[src/rtl/seq_detector_param_if.sv]
// Serial-bit, control and status bundle for seq_detector_param.
// The master drives the stream and controls; the slave (detector) reports status.
interface seq_detector_param_if #(
  parameter int PAT_W = 6,
  parameter int CNT_W = 8
);
  localparam int FILL_W = $clog2(PAT_W + 1);

  logic              in_valid;
  logic              in_bit;
  logic              overlap;
  logic              load;
  logic [PAT_W-1:0]  load_pat;
  logic              cnt_clr;
  logic              flag;
  logic [CNT_W-1:0]  match_cnt;
  logic [FILL_W-1:0] fill;
  logic [PAT_W-1:0]  pat;

  modport master (
    output in_valid, in_bit, overlap, load, load_pat, cnt_clr,
    input  flag, match_cnt, fill, pat
  );

  modport slave (
    input  in_valid, in_bit, overlap, load, load_pat, cnt_clr,
    output flag, match_cnt, fill, pat
  );
endinterface

[src/rtl/seq_detector_param.sv]
// Parametrised serial pattern detector with run-time pattern reload,
// selectable overlap, saturating match counter and fill progress output.
module seq_detector_param #(
  parameter int               PAT_W   = 6,
  parameter logic [PAT_W-1:0] PATTERN = 6'b101011,
  parameter int               CNT_W   = 8
) (
  input logic                 clk,
  input logic                 reset,
  seq_detector_param_if.slave bus
);
  localparam int FILL_W = $clog2(PAT_W + 1);
  localparam logic [FILL_W-1:0] FILL_FULL = FILL_W'(PAT_W);
  localparam logic [CNT_W-1:0]  CNT_MAX   = {CNT_W{1'b1}};

  logic [PAT_W-1:0]  pat_reg;
  logic [PAT_W-1:0]  hist;
  logic [FILL_W-1:0] fill_reg;
  logic              flag_reg;
  logic [CNT_W-1:0]  cnt_reg;

  logic [PAT_W-1:0]  hist_n;
  logic [FILL_W-1:0] fill_n;
  logic              match;

  // A match only counts when a qualified bit is accepted, never on a load edge.
  always_comb begin
    hist_n = {hist[PAT_W-2:0], bus.in_bit};
    fill_n = (fill_reg == FILL_FULL) ? fill_reg : fill_reg + FILL_W'(1);
    match  = bus.in_valid && !bus.load &&
             (fill_n == FILL_FULL) && (hist_n == pat_reg);
  end

  always_ff @(negedge clk or negedge reset) begin
    if (!reset) begin
      pat_reg  <= PATTERN;
      hist     <= '0;
      fill_reg <= '0;
      flag_reg <= 1'b0;
    end else if (bus.load) begin
      pat_reg  <= bus.load_pat;
      hist     <= '0;
      fill_reg <= '0;
      flag_reg <= 1'b0;
    end else if (bus.in_valid) begin
      flag_reg <= match;
      if (match && !bus.overlap) begin
        hist     <= '0;
        fill_reg <= '0;
      end else begin
        hist     <= hist_n;
        fill_reg <= fill_n;
      end
    end else begin
      flag_reg <= 1'b0;
    end
  end

  // Counter clear beats a simultaneous match; increments stop at all-ones.
  always_ff @(negedge clk or negedge reset) begin
    if (!reset) begin
      cnt_reg <= '0;
    end else if (bus.cnt_clr) begin
      cnt_reg <= '0;
    end else if (match && (cnt_reg != CNT_MAX)) begin
      cnt_reg <= cnt_reg + CNT_W'(1);
    end
  end

  assign bus.flag      = flag_reg;
  assign bus.match_cnt = cnt_reg;
  assign bus.fill      = fill_reg;
  assign bus.pat       = pat_reg;
endmodule

[src/flat_wrapper.sv]
// flat-port wrapper written by rule: the top's interface ports become plain ports
module seq_detector_param_flat 
#(
  parameter int               PAT_W   = 6,
  parameter logic [PAT_W-1:0] PATTERN = 6'b101011,
  parameter int               CNT_W   = 8
)
  (clk, reset, bus_in_valid, bus_in_bit, bus_overlap, bus_load, bus_load_pat, bus_cnt_clr, bus_flag, bus_match_cnt, bus_fill, bus_pat);
  seq_detector_param_if #(.PAT_W(PAT_W), .CNT_W(CNT_W)) bus_i ();
  input logic clk;
  input logic reset;
  input wire logic [$bits(bus_i.in_valid)-1:0] bus_in_valid;
  input wire logic [$bits(bus_i.in_bit)-1:0] bus_in_bit;
  input wire logic [$bits(bus_i.overlap)-1:0] bus_overlap;
  input wire logic [$bits(bus_i.load)-1:0] bus_load;
  input wire logic [$bits(bus_i.load_pat)-1:0] bus_load_pat;
  input wire logic [$bits(bus_i.cnt_clr)-1:0] bus_cnt_clr;
  output wire logic [$bits(bus_i.flag)-1:0] bus_flag;
  output wire logic [$bits(bus_i.match_cnt)-1:0] bus_match_cnt;
  output wire logic [$bits(bus_i.fill)-1:0] bus_fill;
  output wire logic [$bits(bus_i.pat)-1:0] bus_pat;
  assign bus_i.in_valid = bus_in_valid;
  assign bus_i.in_bit = bus_in_bit;
  assign bus_i.overlap = bus_overlap;
  assign bus_i.load = bus_load;
  assign bus_i.load_pat = bus_load_pat;
  assign bus_i.cnt_clr = bus_cnt_clr;
  assign bus_flag = bus_i.flag;
  assign bus_match_cnt = bus_i.match_cnt;
  assign bus_fill = bus_i.fill;
  assign bus_pat = bus_i.pat;
  seq_detector_param #(.PAT_W(PAT_W), .PATTERN(PATTERN), .CNT_W(CNT_W)) u_core (.clk(clk), .reset(reset), .bus(bus_i));
endmodule
[config.mk]
export PLATFORM = asap7
export DESIGN_NAME = seq_detector_param_flat
export DESIGN_NICKNAME = d
export VERILOG_FILES = /design/src/rtl/seq_detector_param_if.sv /design/src/rtl/seq_detector_param.sv /design/src/flat_wrapper.sv
export SDC_FILE = /design/constraint.sdc
export NUM_CORES = 1
export LEC_CHECK = 0
export ABC_AREA = 1
export BUFFER_PORTS_ARGS = -buffer_cell BUFx2_ASAP7_75t_R
export CAP_MARGIN = 15
export CORE_ASPECT_RATIO = 1.75
export CORE_UTILIZATION = 42
export CORNER = WC
export CTS_CLUSTER_DIAMETER = 20
export DETAILED_ROUTE_END_ITERATION = 10
export SYNTH_ARGS = -nofsm -noshare
export SYNTH_HDL_FRONTEND = slang
export SYNTH_SLANG_ARGS = --single-unit
[constraint.sdc]
# times in ps, capacitances in fF
create_clock -name clk -period 510 [get_ports clk]
set_input_delay 25.5 -clock clk [delete_from_list [all_inputs] [get_ports clk]]
set_output_delay 25.5 -clock clk [all_outputs]
set_load 5 [all_outputs]
* Word level (Yosys, flattened, before mapping)
Cells that the tools add are included.
** Operators by class
- $add $sub $neg :: 2
- Eq/ne operators :: 4
- Muxes and demuxes :: 11
- Reduce and logical (&&, ||, !) cells :: 9
** Operators by type and width (count)
- 8-bit 2-to-1 mux :: 2
- 5-bit 2-to-1 mux :: 3
- 3-bit 2-to-1 mux :: 4
- 8-bit by 1-bit adder with 8-bit output (second input constant) :: 1
- 8-bit inequality test (second input constant) :: 1
- 3-bit == test (second input constant) :: 2
- 6-bit == test :: 1
- 1-bit logical AND :: 5
- 2-bit nonzero test :: 2
- 3-bit by 1-bit adder with 3-bit output (second input constant) :: 1
- 1-bit logical NOT :: 2
- 1-bit 2-to-1 mux :: 2
** Storage, ports and cells
- Register bits :: 23
- Input port bits :: 13
- Word-level logic and storage cells :: 31

* Longest topological paths before layout
Gate-level depths: netlist (run 1).
- Word-level depth :: 9
- Gate-level depth with buffers :: 9
- Mapped depth without buffers :: 9

==> results of run 1 <==
[synthesized netlist by cell type, drive strengths merged, types with 3 or more instances]
master	number	area (um^2)
XOR2	7	1.137
NAND2	23	2.362
DFFASRHQN	23	8.719
AND3	3	0.2624
NAND3	3	0.7436
OAI21	11	1.283
AOI21	7	0.8165
NOR2	17	1.604
OAI22	5	0.7290
INV	28	1.371
BUF	3	0.2187
XNOR2	3	0.4811
OR3	6	0.5249
AO21	9	0.7873
[stage by stage]
step           util, %  total power (uW)  setup WS, ps  instances  hold WS (ps)
2_1_floorplan        -             54.89        -18.36        180         89.17
3_3_place_gp     57.14             62.58        -67.42        302         96.21
3_5_place_dp     57.14             62.78        -69.81        302         97.16
4_1_cts          65.01             94.55        -28.62        351         99.25
5_1_grt          66.28             101.4        -41.64        360         103.1
6_report         66.28             95.14        -27.63        360         98.98
[area by class of cell]
class                           instances  area share [%]
Clock buffer                            3          0.6402
Clock inverter                         24           3.073
Inverter                               27           4.695
Multi-Input combinational cell        103           35.38
Sequential cell                        23           25.52
Tap cell                               70           5.975
Tie cell                               23           2.945
Timing Repair Buffer                   87           21.77
[worst max-delay path by stage]
stage	end	from	slack, ps
floorplan	u_core.bus.match_cnt[0]$_DFFE_NN0P_	bus_in_bit	-18
detailed placement	u_core.bus.match_cnt[0]$_DFFE_NN0P_	bus_in_bit	-70
finish	bus_pat[2]	u_core.bus.pat[2]$_DFFE_NN0P_	-28
global placement	u_core.bus.match_cnt[0]$_DFFE_NN0P_	bus_in_bit	-67
global route	bus_match_cnt[2]	u_core.bus.match_cnt[2]$_DFFE_NN0P_	-42
CTS	bus_pat[5]	u_core.bus.pat[5]$_DFFE_NN1P_	-29
[layer usage]
metal / global-route usage [%] / up-vias
M7: 0 / -
M6: 0 / 0
M5: 3.374 / 0
M4: 2.278 / 30
M3: 17.38 / 79
M2: 11.08 / 944
M1: - / 738
[kinds of logic after synthesis]
family,Yosys count,synth area share [%]
AND/OR/NAND/NOR,58,28.28
AO/OA/AOI/OAI,35,18.09
buffers and inverters,31,7.120
flip-flops,23,39.06
XOR/XNOR,10,7.250
other,1,0.1960
[worst reg2reg max path, delay by kind of cell, from the launching register on]
kind	cells	stage delay, ps
xor+xnor	1	55
buf+inv	3	90
compound gates	1	42
simple gates	5	121
flops	1	96
[timing repair]
item	in CTS	in global routing
gates cloned	0	0
setup endpoints to repair	18	18
gates resized for setup	53	0
pin swaps	0	0
setup buffers	23	9
[where the power goes]
part	internal, uW	switching (uW)
clock network	11.8	23.9
registers	28.5	1.61
logic	13.2	15.7
==> qor.yml, run 1 <==
path_class: "register to output port"
end_kind: "output port"
slew_headroom_pct: 58.53
r2r_end: "u_core.bus.match_cnt[0]$_DFFE_NN0P_"
slowest_delay_ps: 103
drt_iter0_markers: 5
slew_violations: 0
antenna_left: 0
hold_viol_final: 0
routedWlPerCell_um: 1.325
grt.total_usage_pct: 7.137
r2r-start: "u_core.bus.pat[2]$_DFFE_NN0P_"
arrival_ps: 512
yosysWarnings: 1
whs_endpoint: "u_core.hist[2]$_DFFE_NN0P_"
final_cell_mix: "BUFx2 (71), INVx1 (35), DFFASRHQNx1 (23), TIEHIx1 (23)"
design_area_um2: 34.16
vias_per_cell: 4.975
ys_types: 29
root_buffer: "BUFx2"
synth_flop_cell: "DFFASRHQNx1"
clock_sinks: 23
powerDensity_nw_per_um2: 2785
maxCapViolCount: 0
core_area_um2: 51.54
ys_ff_latch: 23
diodes: 0
reg2reg_depth: 10
seq_area_frac_synth_pct: 39.06
vias: 1791
initial_utilization_pct: 43.31
wl_m2_um: 134
tns_ps: -412.9
ios: 31
overflow: 0
largest_reg_flops: 8
crit_fanout: 2
skew_ps: 10.98
insertion_delay_ps: 100
seqCellArea_um2: 8.719
io_buffer_count: 30
die_height_um: 11.64
slowest_stage: "DFFASRHQNx1"
grt_pass1_wl_um: 816
path_buf_inv: 2
clk_pin_slew_worst_paths_ps: 24
wl_um: 477
clock_path_buffers: 2
vdd_drop_max_mv: 1.496
hold_depth: 1
wl_m3_um: 285
area_delta_synth_final_pct: 53.04
chipWidth_um: 7.510
dieArea_um2: 87.44
cp_cell_sequence: "INVx2, BUFx6f"
firstDrtPassIters: 2
violations: "negative setup slack"
row_count: 35
hold_class: "register to register"
tightestPinTransition_ps: 132.7
cts_tree: "built"
cts_buffers: 3
syn_inst: 158
fillCellCount: 304
status: "finished, violations left"
dr_wl_m4_um: 33
gp_congestion: 0.5146
multi_input_area_um2: 12.09
htreeDepth: 1
cp.required_ps: 485
placedInstanceArea_um2: 29.45
p_leak_uw: 0.4050
ctsHoldBuffers: 0
top_layer_used: "M5"
grt_max_degree: 20
reg2reg_slack_ps: 71
critical-path-top-delay-family: "flip-flops"
dp.final_hpwl_um: 367.2
drc: 0
synth.cell_area_um2: 22.32
syn_avg_cell_area_um2: 0.1413
hp-start: "u_core.hist[2]$_DFFE_NN0P_"
setup_ws_ps: -27.63
grt_pass1_vias: 1957
setup_viol: 18
setup.worst_path.start_class: "register"
async_flop_share_pct: 100.0
rsz0062_at_grt: "true"
drive_gt1_share_pct: 45.86
mostFrequentLayoutCell: "BUFx2"
worst-path-stages: 2
fin_nets: 304
(Power assumes the default switching activity.)
==> run 2: changes to the inputs <==
Settings changed: ABC_AREA 1 to unset, PLACE_DENSITY set to 0.65, SLEW_MARGIN set to 20.
==> run 2 against run 1 <==
Effect of this change:
- the flow still finishes with violations (negative setup slack)
- core utilization fell by 2.5 points
- combinational power fell by 31%
- largest cell class is now registers
- non-clock buffer count fell by 22
- sequential power fell by 2%
- routed wire length fell by 16%
- worst hold slack improved by 22 ps
- critical endpoint is now bus_match_cnt[6]
==> qor.yml, run 2 <==
drt_iter0_markers: 38  # was 5
mostFrequentLayoutCell: "BUFx2"  # unchanged
insertion_delay_ps: 100  # about the same
hold_slack_ps: 120.6  # was 98.98 ps
async_flop_share_pct: 100.0  # unchanged
synth_commonest_cells: "INVx1 (28), DFFASRHQNx1 (23), OA21x2 (17)"  # was DFFASRHQNx1 (23), INVx1 (22), NAND2x1 (17)
setup_viol: 19  # was 18
skew_ps: 12.32  # was 10.98 ps
htreeDepth: 1  # unchanged
placedInstanceArea_um2: 24.52  # was 29.45 um^2
arrival_ps: 515  # was 512 ps
maxCapViolCount: 0  # unchanged
antenna_left: 0  # unchanged
area_delta_synth_final_pct: 46.07  # was 53.04%
vias: 1613  # was 1791
path_class: "register to output port"  # unchanged
grt_max_degree: 24  # was 20
routedWlPerCell_um: 1.283  # was 1.325 um
cp.required_ps: 485  # about the same
p_leak_uw: 0.3271  # was 0.4050 uW
core_area_um2: 43.86  # was 51.54 um^2
synth_area_leaders: "DFFASRHQNx1 (46%), OA21x2 (9.1%), INVx1 (6.4%), NOR2x1 (4.6%), XNOR2x2 (4.2%)"  # was DFFASRHQNx1 (39%), NAND2x1 (6.7%), NOR2x1 (5.9%), OAI21x1 (5.7%), INVx1 (4.3%)
hold_class: "register to register"  # unchanged
ys_types: 30  # was 29
clk_pin_slew_worst_paths_ps: 23  # was 24 ps
grt_pass1_wl_um: 662  # was 816 um
chipWidth_um: 7.103  # was 7.510 um
io_buffer_count: 30  # unchanged
end_kind: "output port"  # unchanged
seq_area_frac_synth_pct: 45.54  # was 39.06%
dieArea_um2: 77.64  # was 87.44 um^2
yosysWarnings: 1  # unchanged
overflow: 0  # unchanged
setup.worst_path.start_class: "register"  # unchanged
cts_tree: "built"  # unchanged
clock_sinks: 23  # unchanged
drc: 0  # unchanged
slew_violations: 0  # unchanged
cp_cell_sequence: "INVx1, BUFx3"  # was INVx2, BUFx6f
diodes: 0  # unchanged
root_buffer: "BUFx2"  # unchanged
drive_gt1_share_pct: 44.13  # was 45.86%
status: "finished, violations left"  # unchanged
violations: "negative setup slack"  # unchanged
syn_inst: 139  # was 158
crit_fanout: 2  # unchanged
row_count: 32  # was 35
vias_per_cell: 5.186  # was 4.975
synth.most_common_cell: "INVx1"  # was DFFASRHQNx1
ys_ff_latch: 23  # unchanged
slowest_stage: "DFFASRHQNx1"  # unchanged
gp_congestion: 0.5524  # was 0.5146
grt_pass1_vias: 1600  # was 1957
synth_flop_cell: "DFFASRHQNx1"  # unchanged
tightestPinTransition_ps: 169.4  # was 132.7 ps
syn_avg_cell_area_um2: 0.1377  # was 0.1413 um^2
hold_viol_final: 0  # unchanged
die_height_um: 10.93  # was 11.64 um
dp.final_hpwl_um: 270.5  # was 367.2 um
slowest_delay_ps: 97  # was 103 ps
setup_ws_ps: -30.53  # was -27.63 ps
design_area_um2: 27.96  # was 34.16 um^2
clock_path_buffers: 2  # unchanged
fin_nets: 261  # was 304
synth.cell_area_um2: 19.14  # was 22.32 um^2
ctsHoldBuffers: 0  # unchanged
vdd_drop_max_mv: 1.613  # was 1.496 mV
synth_top_area_share_pct: 45.54  # was 39.06%
initial_utilization_pct: 43.65  # was 43.31%
ios: 31  # unchanged
final_cell_mix: "BUFx2 (50), INVx1 (49), DFFASRHQNx1 (23), TIEHIx1 (23), OA21x2 (17)"  # was BUFx2 (71), INVx1 (35), DFFASRHQNx1 (23), TIEHIx1 (23)
powerDensity_nw_per_um2: 3054  # was 2785 nW/um^2
place_ws_ps: -94.84  # was -69.81 ps
largest_reg_flops: 8  # unchanged
rsz0062_at_grt: "true"  # unchanged
grt.total_usage_pct: 6.542  # was 7.137%
wl_um: 399  # was 477 um
yosys.area.top_type: "DFFASRHQNx1"  # unchanged
cts_buffers: 3  # unchanged
firstDrtPassIters: 2  # unchanged
finalPower_uw: 85.42  # was 95.14 uW
slew_headroom_pct: 47.07  # was 58.53%
==> run 2: where the power goes <==
part / leakage (uW) / internal, uW / switching [uW]
Combinational: 0.269 / 9.49 / 10.5
Sequential: 0.0471 / 28.6 / 0.960
Clock: 0.0113 / 11.8 / 23.7
Total: 0.327 / 49.9 / 35.2
==> run 2: critical path: cells and delay by family, from the launching register on <==
family / cells / cell delay, ps
flops: 1 / 97
buf+inv: 2 / 66
==> run 2: cells by family after synthesis <==
logic type | after synthesis | share of synthesized area [%]
xor gates and xnor gates | 8 | 6.778
other | 1 | 0.2285
buffers and inverters | 35 | 9.368
and+or+nand+nor | 40 | 19.88
AOI/OAI and AO/OA | 32 | 18.20
DFF | 23 | 45.54
==> run 2: per-layer routing <==
metal | vias up | track usage, % | part of all wire [%] | wire (um)
M1 | 646 | - | - | -
M2 | 861 | 12.29 | 35 | 138
M3 | 76 | 13.02 | 52 | 208
M4 | 30 | 2.971 | 7.3 | 29
M5 | 0 | 3.814 | 5.8 | 23
M6 | 0 | 0 | 0 | 0
M7 | - | 0 | 0 | 0
==> run 2: metrics by stage <==
step | utilization (%) | cells | setup TNS (ps)
after floorplan | - | 161 | -506.1
after global placement | 55.92 | 261 | -1159
after detailed placement | 55.92 | 261 | -1183
after CTS | 63.10 | 307 | -425.0
after global routing | 63.76 | 311 | -640.0
final | 63.76 | 311 | -416.6
==> run 2: worst paths after layout <==
| kind | from | end | slack (ps) | cells past startpoint |
|---|---|---|---|---|
| worst min register to register | u_core.bus.match_cnt[5]$_DFFE_NN0P_ | u_core.bus.match_cnt[5]$_DFFE_NN0P_ | 121 | 2 |
| worst max register to register | u_core.bus.match_cnt[1]$_DFFE_NN0P_ | u_core.bus.match_cnt[3]$_DFFE_NN0P_ | 13 | 8 |
| min in group asynchronous | reset | u_core.hist[3]$_DFFE_NN0P_ | 204 | 1 |
| max in group asynchronous | reset | u_core.bus.pat[1]$_DFFE_NN1P_ | 211 | 1 |
| worst min-delay path | u_core.bus.match_cnt[5]$_DFFE_NN0P_ | u_core.bus.match_cnt[5]$_DFFE_NN0P_ | 121 | 2 |
| worst max-delay path | u_core.bus.match_cnt[6]$_DFFE_NN0P_ | bus_match_cnt[6] | -31 | 2 |
==> run 2: repair_timing <==
action	in CTS	in global routing
gates resized for setup	26	0
setup buffers	20	4
setup endpoints to repair	18	18
==> run 2: final cells by class <==
class,count,area (um^2)
fillers,266,15.89
flip-flops and latches,23,8.719
multi-input cells,80,8.588
repair buffers,65,5.176
well taps,64,1.866
inverters,29,1.341
clock inverters,24,1.050
tie cells,23,1.006
clock buffers,3,0.2187
